===== config.mk =====
export PLATFORM = asap7
export DESIGN_NAME = beam_pulse_sequencer
export DESIGN_NICKNAME = d
export VERILOG_FILES = /design/src/rtl/beam_pulse_sequencer.sv
export SDC_FILE = /design/constraint.sdc
export NUM_CORES = 1
export LEC_CHECK = 0
export BUFFER_PORTS_ARGS = -buffer_cell BUFx2_ASAP7_75t_R
export CORE_UTILIZATION = 65
export CORNER = WC
export DETAILED_ROUTE_END_ITERATION = 8
export PLACE_DENSITY = 0.87
export SYNTH_ARGS = -nofsm -noshare
export SYNTH_HDL_FRONTEND = slang
export SYNTH_SLANG_ARGS = --single-unit

===== constraint.sdc =====
# times in ps, capacitances in fF
create_clock -name clock -period 2920 [get_ports clock]
set_clock_uncertainty 20 [all_clocks]
set_input_delay 0 -clock clock [delete_from_list [all_inputs] [get_ports clock]]
set_output_delay 0 -clock clock [all_outputs]
set_load 1 [all_outputs]

===== src/rtl/beam_pulse_sequencer.sv =====
// Multi-channel transmit gate sequencer: per-channel on/off ticks inside a repeating frame, double-buffered at frame wrap.
// Optional feature macro BEAM_BIPOLAR_EN: negOutput drives a mirrored pulse right after each positive window.
module beam_pulse_sequencer #(
    parameter  int unsigned NUM_CH   = 8,
    parameter  int unsigned CNT_W    = 12,
    parameter  int unsigned TICK_DIV = 125,
    parameter  int unsigned PERIOD   = 2000,
    localparam int unsigned CH_W     = (NUM_CH > 1) ? $clog2(NUM_CH) : 1
) (
    input  logic              clock,
    input  logic              reset,
    input  logic              cfg_we,
    input  logic [CH_W-1:0]   cfg_ch,
    input  logic [CNT_W-1:0]  cfg_on,
    input  logic [CNT_W-1:0]  cfg_off,
    input  logic              start,
    input  logic              stop,
    output logic              busy,
    output logic              frame_done,
    output logic [NUM_CH-1:0] posOutput,
    output logic [NUM_CH-1:0] negOutput
);

    localparam int unsigned     PS_W     = (TICK_DIV > 1) ? $clog2(TICK_DIV) : 1;
    localparam logic [PS_W-1:0] PS_LAST  = PS_W'(TICK_DIV - 1);
    localparam logic [CNT_W-1:0] CNT_LAST = CNT_W'(PERIOD - 1);

    typedef enum logic {IDLE, RUN} state_t;

    state_t            state;
    state_t            state_next;
    logic [PS_W-1:0]   presc;
    logic [PS_W-1:0]   presc_next;
    logic [CNT_W-1:0]  counter;
    logic [CNT_W-1:0]  counter_next;
    logic              stop_pend;
    logic              stop_pend_next;
    logic              tick;
    logic              wrap;
    logic              load_active;
    logic              out_en;

    logic [CNT_W-1:0]  shadow_on  [NUM_CH];
    logic [CNT_W-1:0]  shadow_off [NUM_CH];
    logic [CNT_W-1:0]  active_on  [NUM_CH];
    logic [CNT_W-1:0]  active_off [NUM_CH];
    logic [NUM_CH-1:0] pos_win;
    logic [NUM_CH-1:0] neg_win;

    // State register
    always_ff @(posedge clock or posedge reset) begin
        if (reset) begin
            state <= IDLE;
        end else begin
            state <= state_next;
        end
    end

    // Next state, tick prescaler, frame counter and pending stop
    always_comb begin
        state_next     = state;
        presc_next     = '0;
        counter_next   = '0;
        stop_pend_next = 1'b0;
        tick           = 1'b0;
        wrap           = 1'b0;
        load_active    = 1'b0;
        case (state)
            IDLE: begin
                if (start) begin
                    state_next  = RUN;
                    load_active = 1'b1;
                end
            end
            RUN: begin
                tick           = (presc == PS_LAST);
                wrap           = tick && (counter == CNT_LAST);
                presc_next     = tick ? '0 : presc + PS_W'(1);
                stop_pend_next = stop_pend | stop;
                if (!tick) begin
                    counter_next = counter;
                end else if (!wrap) begin
                    counter_next = counter + CNT_W'(1);
                end
                // A stop arriving on the wrap clock still ends this frame
                if (wrap) begin
                    load_active    = 1'b1;
                    stop_pend_next = 1'b0;
                    if (stop_pend | stop) begin
                        state_next = IDLE;
                    end
                end
            end
            default: state_next = IDLE;
        endcase
    end

    // Outputs are gated off on the same edge the sequencer leaves RUN
    assign out_en = (state == RUN) && (state_next == RUN);

    // Per-channel gate windows against the active delay set
    always_comb begin : win_calc
`ifdef BEAM_BIPOLAR_EN
        logic [CNT_W:0] neg_end;
        neg_end = '0;
`endif
        pos_win = '0;
        neg_win = '0;
        for (int i = 0; i < NUM_CH; i++) begin
            pos_win[i] = (counter >= active_on[i]) && (counter < active_off[i]);
`ifdef BEAM_BIPOLAR_EN
            // End may exceed PERIOD; the counter never gets there, so the pulse clips at frame end
            neg_end    = {1'b0, active_off[i]} + ({1'b0, active_off[i]} - {1'b0, active_on[i]});
            neg_win[i] = (active_on[i] < active_off[i]) && (counter >= active_off[i])
                         && ({1'b0, counter} < neg_end);
`endif
        end
    end

    // Datapath, shadow/active delay registers and registered outputs
    always_ff @(posedge clock or posedge reset) begin
        if (reset) begin
            presc      <= '0;
            counter    <= '0;
            stop_pend  <= 1'b0;
            busy       <= 1'b0;
            frame_done <= 1'b0;
            posOutput  <= '0;
            negOutput  <= '0;
            for (int i = 0; i < NUM_CH; i++) begin
                shadow_on[i]  <= '0;
                shadow_off[i] <= '0;
                active_on[i]  <= '0;
                active_off[i] <= '0;
            end
        end else begin
            presc      <= presc_next;
            counter    <= counter_next;
            stop_pend  <= stop_pend_next;
            busy       <= (state_next == RUN);
            frame_done <= (state_next == RUN) && (presc_next == PS_LAST) && (counter_next == CNT_LAST);
            posOutput  <= out_en ? pos_win : '0;
            negOutput  <= out_en ? neg_win : '0;
            // Copy reads pre-write shadow, so a same-clock write lands in the next frame
            for (int i = 0; i < NUM_CH; i++) begin
                if (load_active) begin
                    active_on[i]  <= shadow_on[i];
                    active_off[i] <= shadow_off[i];
                end
                if (cfg_we && (cfg_ch == CH_W'(i))) begin
                    shadow_on[i]  <= cfg_on;
                    shadow_off[i] <= cfg_off;
                end
            end
        end
    end

endmodule


==> results of run 1 <==
## state kept, by name (all words and copies together) (netlist names)
| register | flops |
|---|---|
| frame_done | 1 |
| posOutput | 8 |
| counter | 12 |
| presc | 7 |
| active_on | 96 |
| shadow_on | 96 |
| active_off | 96 |
| busy | 1 |
| stop_pend | 1 |
| shadow_off | 96 |
## final cells by class
type	count	area, µm²
Timing Repair Buffer	211	16.1
Fill cell	2074	119
Tie cell	422	18.5
Inverter	51	2.33
Multi-Input combinational cell	1215	129
Sequential cell	414	157
Clock buffer	35	9.01
Tap cell	158	4.61
Clock inverter	6	0.496
## layer usage
| layer | vias up | global-route usage, % | routed length, µm |
|---|---|---|---|
| M2 | 11200 | 33.2 | 1870 |
| M6 | 0 | 0 | 0 |
| M1 | 6794 | - | - |
| M7 | - | 0 | 0 |
| M5 | 0 | 1.86 | 115 |
| M4 | 96 | 2.68 | 1010 |
| M3 | 1686 | 27.4 | 3110 |
## cells by family (layout without fill, tap and decap cells)
logic type / Yosys count / after routing / synth area share [%]
DFF: 414 / 414 / 52.4
AOI/OAI and AO/OA: 562 / 562 / 21.5
adders and majority gates: 45 / 45 / 1.97
and+or+nand+nor: 549 / 549 / 16.5
buffers and inverters: 181 / 303 / 4.40
xor gates and xnor gates: 59 / 59 / 3.17
other: 2 / 422 / 0.0292
## per-stage QoR
stage | power, mW | hold WS, ps | utilization, % | instance area (µm²)
2_1_floorplan | 0.178 | -10.0 | - | 318
3_3_place_gp | 0.177 | 26.5 | 69.5 | 317
3_5_place_dp | 0.178 | 26.0 | 69.5 | 317
4_1_cts | 0.275 | 1.18 | 73.9 | 337
5_1_grt | 0.282 | 1.37 | 73.9 | 337
6_report | 0.276 | 6.32 | 73.9 | 337
## Yosys cell counts (12+ instances only)
master and instances:
DFFASRHQNx1 414, NAND2x1 233, OA21x2 222, AND2x2 207, AOI21x1 178, BUFx2 103
XNOR2x2 53, INVx1 51, MAJx2 45, OA211x2 43, AO21x1 30, OR3x1 27
OR2x2 25, AO221x1 22, AO22x1 19, AND3x1 16, AND4x1 14, BUFx6f 13
OA222x2 12
## worst paths after layout
path                       slack (ps)        endpoint  depth (start not counted)            from
setup / recovery                 1929   active_on[93]                          9     counter[11]
hold / removal                      6   shadow_on[69]                          6       cfg_on[9]
setup reg to reg                 1929   active_on[93]                          9     counter[11]
hold reg to reg                    51  active_off[19]                          1  shadow_off[19]
max in group asynchronous        2576   active_on[95]                          8           reset
min in group asynchronous          21   shadow_on[27]                          7           reset
## power by group through the flow
| stage | registers [mW] | clock network, mW | logic (mW) |
|---|---|---|---|
| 6_report | 0.142 | 0.0958 | 0.0375 |
| 5_1_grt | 0.143 | 0.0992 | 0.0393 |
| 4_1_cts | 0.142 | 0.0956 | 0.0369 |
| 3_5_place_dp | 0.145 | 0 | 0.0329 |
| 3_3_place_gp | 0.145 | 0 | 0.0325 |
| 2_1_floorplan | 0.148 | 0 | 0.0296 |
## critical path, stage by stage (launching register included)
cell and delay, ps:
DFFASRHQNx1 81, BUFx2 98, INVx1 131, OR4x1 103, NOR3x2 34, NOR2x2 39
AOI21x1 70, BUFx5 136, BUFx3 159, AOI21x1 40
==> impl_metrics.yaml, run 1 <==
drt:
  drt_pass1_iterations: 4
  drt_iter0_drc: 532
  post-route-drc-count: 0
  routed-via-count: 19800
  antenna_violating_nets_post_route: 0
  routed_wire_length_per_instance_um: 2.43
  drt-total-wl_mm: 6.11
  detail_route.vias_per_cell: 7.86
clock_tree:
  cts.path.max_buffers: 3
  post_cts.repair.setup_buffers: 0
  cts.sink_count: 414
  clock_tree.root_cell: "BUFx8"
  tritoncts: "done"
  path_clk_slew_ps: 25
  holdBufCountCts: 141
  clk_latency_ps: 135
  numCtsBuffers: 23
  clock_tree.htree_level_count: 1
placed_design:
  place.detailed.instances: 2330
  routabilityCongestion: 0.590
  dp.final_hpwl_mm: 3.84
  pre_cts_ws_ps: 1962
  port-buffer-count: 41
yosys:
  async_set_or_reset_register_ratio_after_synthesis_pct: 100
  syn-instance-count: 1812
  syn-cell-area_um2: 299
  ys_seq_elements: 414
  synth_warnings: 1
  seq_area_frac_synth_pct: 52.4
  yosys-top-cells-area: "DFFASRHQNx1 (52%), OA21x2 (7.6%), AOI21x1 (6.9%), NAND2x1 (6.8%), AND2x2 (6.0%)"
  synthesis.area_per_instance_um2: 0.165
  synth-main-ff-cell: "DFFASRHQNx1"
  synth.top_cell.area_share_pct: 52.4
  post_synth_num_cell_types: 46
  post-synth-top-area-cell: "DFFASRHQNx1"
setup_path:
  cp-start-kind: "flop"
  critPathArrivalTime_ps: 1089
  criticalPathCategory: "reg -> reg"
  critical_path_peak_fanout: 69
  data_required_time_of_the_worst_path_ps: 3018
  crit_path_end_kind: "flop"
grt:
  grt_pass1_vias: 17800
  total_global_routing_overflow: 0
  globalRouteTotalUtil_pct: 13.2
  grt_max_degree: 92
  grt_pass1_wl_mm: 9.58
power:
  p_int_uw: 201
  power.share.sequential_pct: 51.7
  vdd.ir_drop.worst_uv: 535
  leakage_power_nw: 3620
  power.switching_uw: 71.3
  clkPwrFrac_pct: 34.7
  power_density_nw_per_um2: 818
  comb_power_share_pct: 13.6
  swShare_pct: 25.8
timing:
  worstMarginPinSlew_ps: 348
  layout_worst_path_cycle_share_pct: 33.9
  final_period_minus_worst_setup_slack_ps: 991
  postLayoutSetupSlackWorst_ps: 1929
  grt_setup_unrepaired: "no"
  drv_slew: 38
  setup-tns-final_ps: 0
  maxClockFrequency_ghz: 1.01
  timing_hold_violations_final: 0
  setup-violations-final: 0
  max_slew_margin_pct: -8.78
cells_and_area:
  layout.cells.most_common_list: "DFFASRHQNx1 (414), TIEHIx1 (414), NAND2x1 (233)"
  finish.cell_count_without_fillers: 2512
  area.growth.synth_to_final_pct: 12.6
  n_antenna_cell: 0
  final_nets: 2370
  drive_gt1_share_pct: 37.9
outcome:
  status: "complete, but fails checks"
  failed_checks: "max-slew violations"
flow_run:
  timing.max_cap.violations: 0
floorplan:
  die_height_um: 23.5
  design.core.area_um2: 456
  initial_core_util_pct: 65.6
  design.die.area_um2: 550
  die_w_um: 23.5
  rows: 79
  design.portCount: 50
worst_hold_path:
  min-delay-path-class: "in -> reg"
(Power assumes the default switching activity.)
==> run 2: changes to the inputs <==
--- a/config.mk
+++ b/config.mk
@@ -5,11 +5,12 @@
 export SDC_FILE = /design/constraint.sdc
 export NUM_CORES = 1
 export LEC_CHECK = 0
+export ABC_AREA = 1
 export BUFFER_PORTS_ARGS = -buffer_cell BUFx2_ASAP7_75t_R
-export CORE_UTILIZATION = 65
+export CORE_UTILIZATION = 57
 export CORNER = WC
 export DETAILED_ROUTE_END_ITERATION = 8
-export PLACE_DENSITY = 0.87
+export PLACE_DENSITY = 0.81
 export SYNTH_ARGS = -nofsm -noshare
 export SYNTH_HDL_FRONTEND = slang
 export SYNTH_SLANG_ARGS = --single-unit
==> constraint.sdc (replaced) <==
# times in ps, capacitances in fF
create_clock -name clock -period 870 [get_ports clock]
set_clock_uncertainty 20 [all_clocks]
set_input_delay 0 -clock clock [delete_from_list [all_inputs] [get_ports clock]]
set_output_delay 0 -clock clock [all_outputs]
set_load 1 [all_outputs]
==> run 2 against run 1 <==
Effect of this change:
- critical path depth up 1
- final cell count up 16%
- total power rose to 3.0 times the previous value
- die area up 19%
- critical endpoint is now active_off[35]
- critical path type unchanged
- the flow finishes with violations (negative hold slack)
- synthesized area up 5.7%
- count of clock-buffer cells in the layout down 4
- final area up 5.5%
- sequential power rose to 2.8 times the previous value
- first-iteration DRC count up 25%
- fmax up 37%
==> impl_metrics.yaml, run 2 <==
worst_hold_path:
  hold_path.startpoint: "cfg_off[3]"
  min-delay-path-class: "in -> reg"
  whs_path_depth: 6
  hold_end: "shadow_off[87]"
setup_path:
  launch_point_of_the_worst_reg_to_reg_path: "counter[4]"
  crit_family: "buffers and inverters"
  data_required_time_of_the_worst_path_ps: 969
  crit-reg2reg-capture: "active_off[35]"
  critical_path.slowest_cell: "BUFx6f"
  timing.critical_path.cells: "INVx2 > NOR2x1 > NAND3x1 > NOR2x1 > AOI21x1 > INVx2 > OAI21x1 > BUFx6f > NOR2x1 > AO21x1"
  criticalPathCategory: "reg -> reg"
  path_buf_inv: 3
  crit_path_end_kind: "flop"
  critPathMostFrequentCell: "NOR2x1"
  critPathArrivalTime_ps: 823
  ff2ff_path_depth: 10
  cp-start-kind: "flop"
  worst_case_register_to_register_setup_slack_ps: 146
  critical_path_peak_fanout: 94
  worst_path_largest_cell_delay_ps: 103
  cp.depth: 10
cells_and_area:
  area_of_the_multi_input_gates_um2: 136
  register_area_um2: 157
  area.growth.synth_to_final_pct: 12.4
  layout.cells.most_common_list: "NOR2x1 (472), DFFASRHQNx1 (414), TIEHIx1 (414)"
  final_nets: 2765
  mostFrequentLayoutCell: "NOR2x1"
  layout.cell_area.non_filler_um2: 356
  n_antenna_cell: 0
  drive_gt1_share_pct: 16.1
  fillerInstances: 2613
grt:
  grt_pass1_wl_mm: 9.98
  grt.m2_usage_pct: 30.1
  grt_util_m4_pct: 1.86
  globalRouteTotalUtil_pct: 11.7
  grt_pass1_vias: 19100
  total_global_routing_overflow: 0
  grt_max_degree: 95
  grt_busiest_layer: "M2"
  routing_usage_on_m3_pct: 24.4
drt:
  drt-total-wl_mm: 6.32
  drt_iter0_drc: 666
  wirelength_m2_mm: 2.17
  routed-via-count: 21000
  m3WireLength_mm: 3.15
  drt_pass1_iterations: 5
  detail_route.vias_per_cell: 7.20
  m4_wirelength_um: 920
  routed_wire_length_per_instance_um: 2.16
  antenna_violating_nets_post_route: 0
  post-route-drc-count: 0
clock_tree:
  numCtsBuffers: 24
  clock_tree.htree_level_count: 1
  cts.sink_count: 414
  holdBufCountCts: 149
  clk_latency_ps: 139
  post_cts.repair.setup_buffers: 0
  cts.path.max_buffers: 3
  tritoncts: "done"
  path_clk_slew_ps: 29
  clock_tree.root_cell: "BUFx8"
floorplan:
  initial_core_util_pct: 58.0
  design.die.area_um2: 654
  design.portCount: 50
  die_height_um: 25.6
  rows: 86
  design.core.area_um2: 545
  die_w_um: 25.6
yosys:
  yosys-top-cells-area: "DFFASRHQNx1 (50%), NOR2x1 (13%), AO21x1 (11%), INVx1 (3.6%), NAND2x1 (2.8%)"
  synth_commonest_cells: "NOR2x1 (472), DFFASRHQNx1 (414), AO21x1 (396)"
  syn-instance-count: 2192
  ys_seq_elements: 414
  async_set_or_reset_register_ratio_after_synthesis_pct: 100
  synth_warnings: 1
  syn-cell-area_um2: 317
  post_synth_num_cell_types: 38
  synthesis.area_per_instance_um2: 0.144
  synth-main-ff-cell: "DFFASRHQNx1"
  yosysMostFrequentCell: "NOR2x1"
  seq_area_frac_synth_pct: 49.6
  synth.top_cell.area_share_pct: 49.6
  post-synth-top-area-cell: "DFFASRHQNx1"
power:
  leakage_power_nw: 3760
  post-layout-total-power_uw: 840
  vdd.ir_drop.worst_uv: 1370
  power_density_nw_per_um2: 2360
placed_design:
  dp.final_hpwl_mm: 4.24
  port-buffer-count: 41
  routabilityCongestion: 0.592
  placed_area_um2: 335
timing:
  layout_worst_path_cycle_share_pct: 83.2
  grt_setup_unrepaired: "no"
  final.hold.worst_slack_ps: -0.181
  setup-violations-final: 0
  final_period_minus_worst_setup_slack_ps: 724
  worstMarginPinSlew_ps: 295
  max_slew_margin_pct: 7.71
  timing_hold_violations_final: 1
  drv_slew: 0
  setup-tns-final_ps: 0
  maxClockFrequency_ghz: 1.38
outcome:
  status: "complete, but fails checks"
  failed_checks: "negative hold slack"
flow_run:
  timing.max_cap.violations: 0
==> run 2: cell count changes in the layout (fill, tap and decap cells not counted), moves of 28 or more <==
| cell | delta |
|---|---|
| OA211x2 | -40 |
| INVx1 | +213 |
| NAND2x1 | -131 |
| AND2x2 | -188 |
| AOI21x1 | -138 |
| NOR2x1 | +467 |
| AO21x1 | +367 |
| OAI21x1 | +34 |
| OA21x2 | -173 |
| AND3x1 | +28 |
==> run 2: layer usage <==
metal / vias up / share of wire, %
M7: - / 0
M4: 79 / 15
M5: 2 / 1.2
M3: 1541 / 50
M1: 7666 / -
M6: 0 / 0.047
M2: 11800 / 34
==> run 2: worst max-delay path by stage <==
stage / startpoint / slack [ps] / endpoint
CTS: counter[4] / 181 / active_on[95]
global placement: counter[4] / 197 / active_on[35]
detailed placement: counter[4] / 190 / active_on[95]
global route: counter[4] / 126 / active_off[69]
finish: counter[4] / 146 / active_off[35]
floorplan: reset / 191 / active_off[0]
==> run 2: area by class of cell <==
type | instances | area share, %
Sequential cell | 414 | 44.1
Multi-Input combinational cell | 1379 | 38.4
Clock inverter | 12 | 0.344
Tap cell | 172 | 1.41
Inverter | 264 | 3.30
Tie cell | 422 | 5.19
Clock buffer | 31 | 2.38
Timing Repair Buffer | 228 | 4.89
==> run 2: power by group <==
group / switching (mW) / internal (mW) / leakage, nW / total (mW)
logic: 0.0548 / 0.0607 / 2700 / 0.118
registers: 0.0384 / 0.363 / 866 / 0.402
clock network: 0.154 / 0.165 / 197 / 0.320
total: 0.248 / 0.589 / 3760 / 0.840
==> run 2: worst min-delay path, cell delays in order <==
cell	delay, ps
BUFx2	23
BUFx2	26
BUFx2	26
BUFx2	27
BUFx2	43
AO21x1	39
==> run 2: cells by family after synthesis <==
| logic type | Yosys count | synth area share [%] |
|---|---|---|
| other | 2 | 0.0276 |
| AO/OA/AOI/OAI | 606 | 19.1 |
| XOR/XNOR | 61 | 3.09 |
| adder cells (fa/ha/maj) | 31 | 1.29 |
| buffers and inverters | 397 | 7.29 |
| AND/OR/NAND/NOR | 681 | 19.6 |
| flip-flops | 414 | 49.6 |
==> run 2: through the flow <==
stage	hold WS [ps]	setup slack [ps]	util (%)	cells
finish	-0.181	146	65.2	2922
global route	0.266	126	65.2	2922
floorplan	-10.1	191	-	2612
global placement	21.3	197	61.4	2730
detailed placement	19.4	190	61.4	2730
CTS	0.485	181	65.2	2922
==> run 3: changes to the inputs <==
==> constraint.sdc (replaced) <==
# times in ps, capacitances in fF
create_clock -name clock -period 595 [get_ports clock]
set_clock_uncertainty 20 [all_clocks]
set_input_delay 0 -clock clock [delete_from_list [all_inputs] [get_ports clock]]
set_output_delay 0 -clock clock [all_outputs]
set_load 1 [all_outputs]
==> run 3 against run 2 <==
Effect of this change:
- the flow now finishes without violations
- largest power group unchanged
- worst setup slack lost 140 ps
- critical endpoint is now active_off[38]
- non-clock buffer count grew 43
- final area grew 1.1%
- wire length grew 3.1%
- global-route usage grew 0.40 points
- register-to-register slack lost 140 ps
==> impl_metrics.yaml, run 3 (same netlist as run 2, synthesis figures left out) <==
outcome:
  status: "finished, final reports clean"
placed_design:
  dp.final_hpwl_mm: 4.40
  port-buffer-count: 41
  routabilityCongestion: 0.594
  placed_area_um2: 338
  pre_cts_ws_ps: 30.4
grt:
  globalRouteTotalUtil_pct: 12.1
  grt.m2_usage_pct: 30.8
  routing_usage_on_m3_pct: 25.4
  total_global_routing_overflow: 0
  grt_busiest_layer: "M2"
  grt_util_m4_pct: 1.76
  grt_pass1_wl_mm: 10.2
  grt_pass1_vias: 19400
  grt_max_degree: 76
cells_and_area:
  layout.cell_area.non_filler_um2: 359
  final_nets: 2808
  layout.cells.most_common_list: "NOR2x1 (471), DFFASRHQNx1 (414), TIEHIx1 (414)"
  fillerInstances: 2639
  n_antenna_cell: 0
  area.growth.synth_to_final_pct: 13.6
  mostFrequentLayoutCell: "NOR2x1"
  drive_gt1_share_pct: 17.4
  finish.utilization_pct: 65.9
setup_path:
  critPathArrivalTime_ps: 664
  critical_path_peak_fanout: 26
  crit_family: "buffers and inverters"
  data_required_time_of_the_worst_path_ps: 675
  critPathMostFrequentCell: "NOR2x1"
  cp.depth: 10
  crit_path_end_kind: "flop"
  ff2ff_path_depth: 10
  timing.critical_path.cells: "NOR2x1 > NAND2x2 > NOR3x2 > AOI21x1 > INVx2 > OAI21x1 > BUFx6f > BUFx5 > NOR2x1 > AO21x1"
  worst_path_largest_cell_delay_ps: 104
  crit-reg2reg-capture: "active_off[38]"
  cp-start-kind: "flop"
  worst_case_register_to_register_setup_slack_ps: 11
  setup.worst_path.end: "active_off[38]"
  critical_path.slowest_cell: "DFFASRHQNx1"
  path_buf_inv: 3
  criticalPathCategory: "reg -> reg"
  launch_point_of_the_worst_reg_to_reg_path: "counter[0]"
  startpoint: "counter[0]"
clock_tree:
  path_clk_slew_ps: 27
  clk_latency_ps: 139
  cts.sink_count: 414
  cts.path.max_buffers: 3
  tritoncts: "done"
  clock_tree.htree_level_count: 1
  clock_tree.root_cell: "BUFx8"
  post_cts.repair.setup_buffers: 0
  numCtsBuffers: 24
floorplan:
  die_w_um: 25.6
  design.portCount: 50
  die_height_um: 25.6
  initial_core_util_pct: 58.0
  design.core.area_um2: 545
  design.die.area_um2: 654
  rows: 86
flow_run:
  timing.max_cap.violations: 0
timing:
  final_period_minus_worst_setup_slack_ps: 584
  max_slew_margin_pct: 15.0
  grt_setup_unrepaired: "no"
  setup-violations-final: 0
  postLayoutSetupSlackWorst_ps: 11.2
  layout_worst_path_cycle_share_pct: 98.1
  drv_slew: 0
  worstMarginPinSlew_ps: 272
  timing_hold_violations_final: 0
  maxClockFrequency_ghz: 1.71
  setup-tns-final_ps: 0
worst_hold_path:
  min-delay-path-class: "in -> reg"
  hold_path.startpoint: "cfg_off[4]"
power:
  power_density_nw_per_um2: 3440
  vdd.ir_drop.worst_uv: 2020
  leakage_power_nw: 3870
  post-layout-total-power_mw: 1.24
drt:
  post-route-drc-count: 0
  routed-via-count: 21200
  routed_wire_length_per_instance_um: 2.20
  detail_route.vias_per_cell: 7.16
  drt_pass1_iterations: 4
  antenna_violating_nets_post_route: 0
  drt-total-wl_mm: 6.52
  drt_iter0_drc: 567
run 3: changes by cell type in the layout (fill, tap and decap cells not counted), sizes merged:
| cell | before | now |
|---|---|---|
| INV | 275 | 270 |
| BUF | 259 | 307 |
| CKINVDC | 1 | 0 |
run 3: how the worst min path moves through the flow:
stage | to | slack, ps | cells past startpoint
global route | shadow_off[25] | 0.3 | 6
CTS | shadow_off[16] | 0.4 | 6
floorplan | busy | -10 | 1
finish | shadow_off[16] | 4 | 6
detailed placement | shadow_off[37] | 17 | 2
global placement | shadow_off[37] | 15 | 2
run 3: per-stage QoR:
stage          hold slack [ps]  std cells
6_report                  4.24       2964
3_3_place_gp              15.4       2763
5_1_grt                  0.298       2964
2_1_floorplan            -10.1       2612
4_1_cts                  0.430       2963
3_5_place_dp              16.9       2763
run 3: worst register-to-register path, stage delays in order (launching register included):
cell and delay [ps]:
DFFASRHQNx1 104, NOR2x1 53, NAND2x2 37, NOR3x2 35
AOI21x1 29, INVx2 34, OAI21x1 51, BUFx6f 53
BUFx5 68, NOR2x1 34, AO21x1 28
run 3: metal layers:
metal	vias to the layer above	wire length, µm
M7	-	0
M4	92	936
M1	7751	-
M6	0	3
M2	11800	2200
M3	1581	3280
M5	2	97
run 3: what timing repair did:
action                                  CTS  global route
hold buffers                            158             1
endpoints found under the setup margin    0            15
hold endpoints to repair                683             1
run 3: final cells by class:
type | count | area [µm²] | area share [%]
tie cells | 422 | 18.5 | 5.13
repair buffers | 271 | 21.2 | 5.89
clock inverters | 6 | 0.481 | 0.134
well taps | 172 | 5.02 | 1.40
multi-input cells | 1379 | 136 | 38.0
clock buffers | 36 | 9.16 | 2.55
inverters | 264 | 11.8 | 3.28
flip-flops and latches | 414 | 157 | 43.7
run 3: power breakdown:
part	switching [mW]	internal (mW)
combinational	0.0811	0.0894
sequential	0.0561	0.531
clock	0.222	0.254
total	0.359	0.874
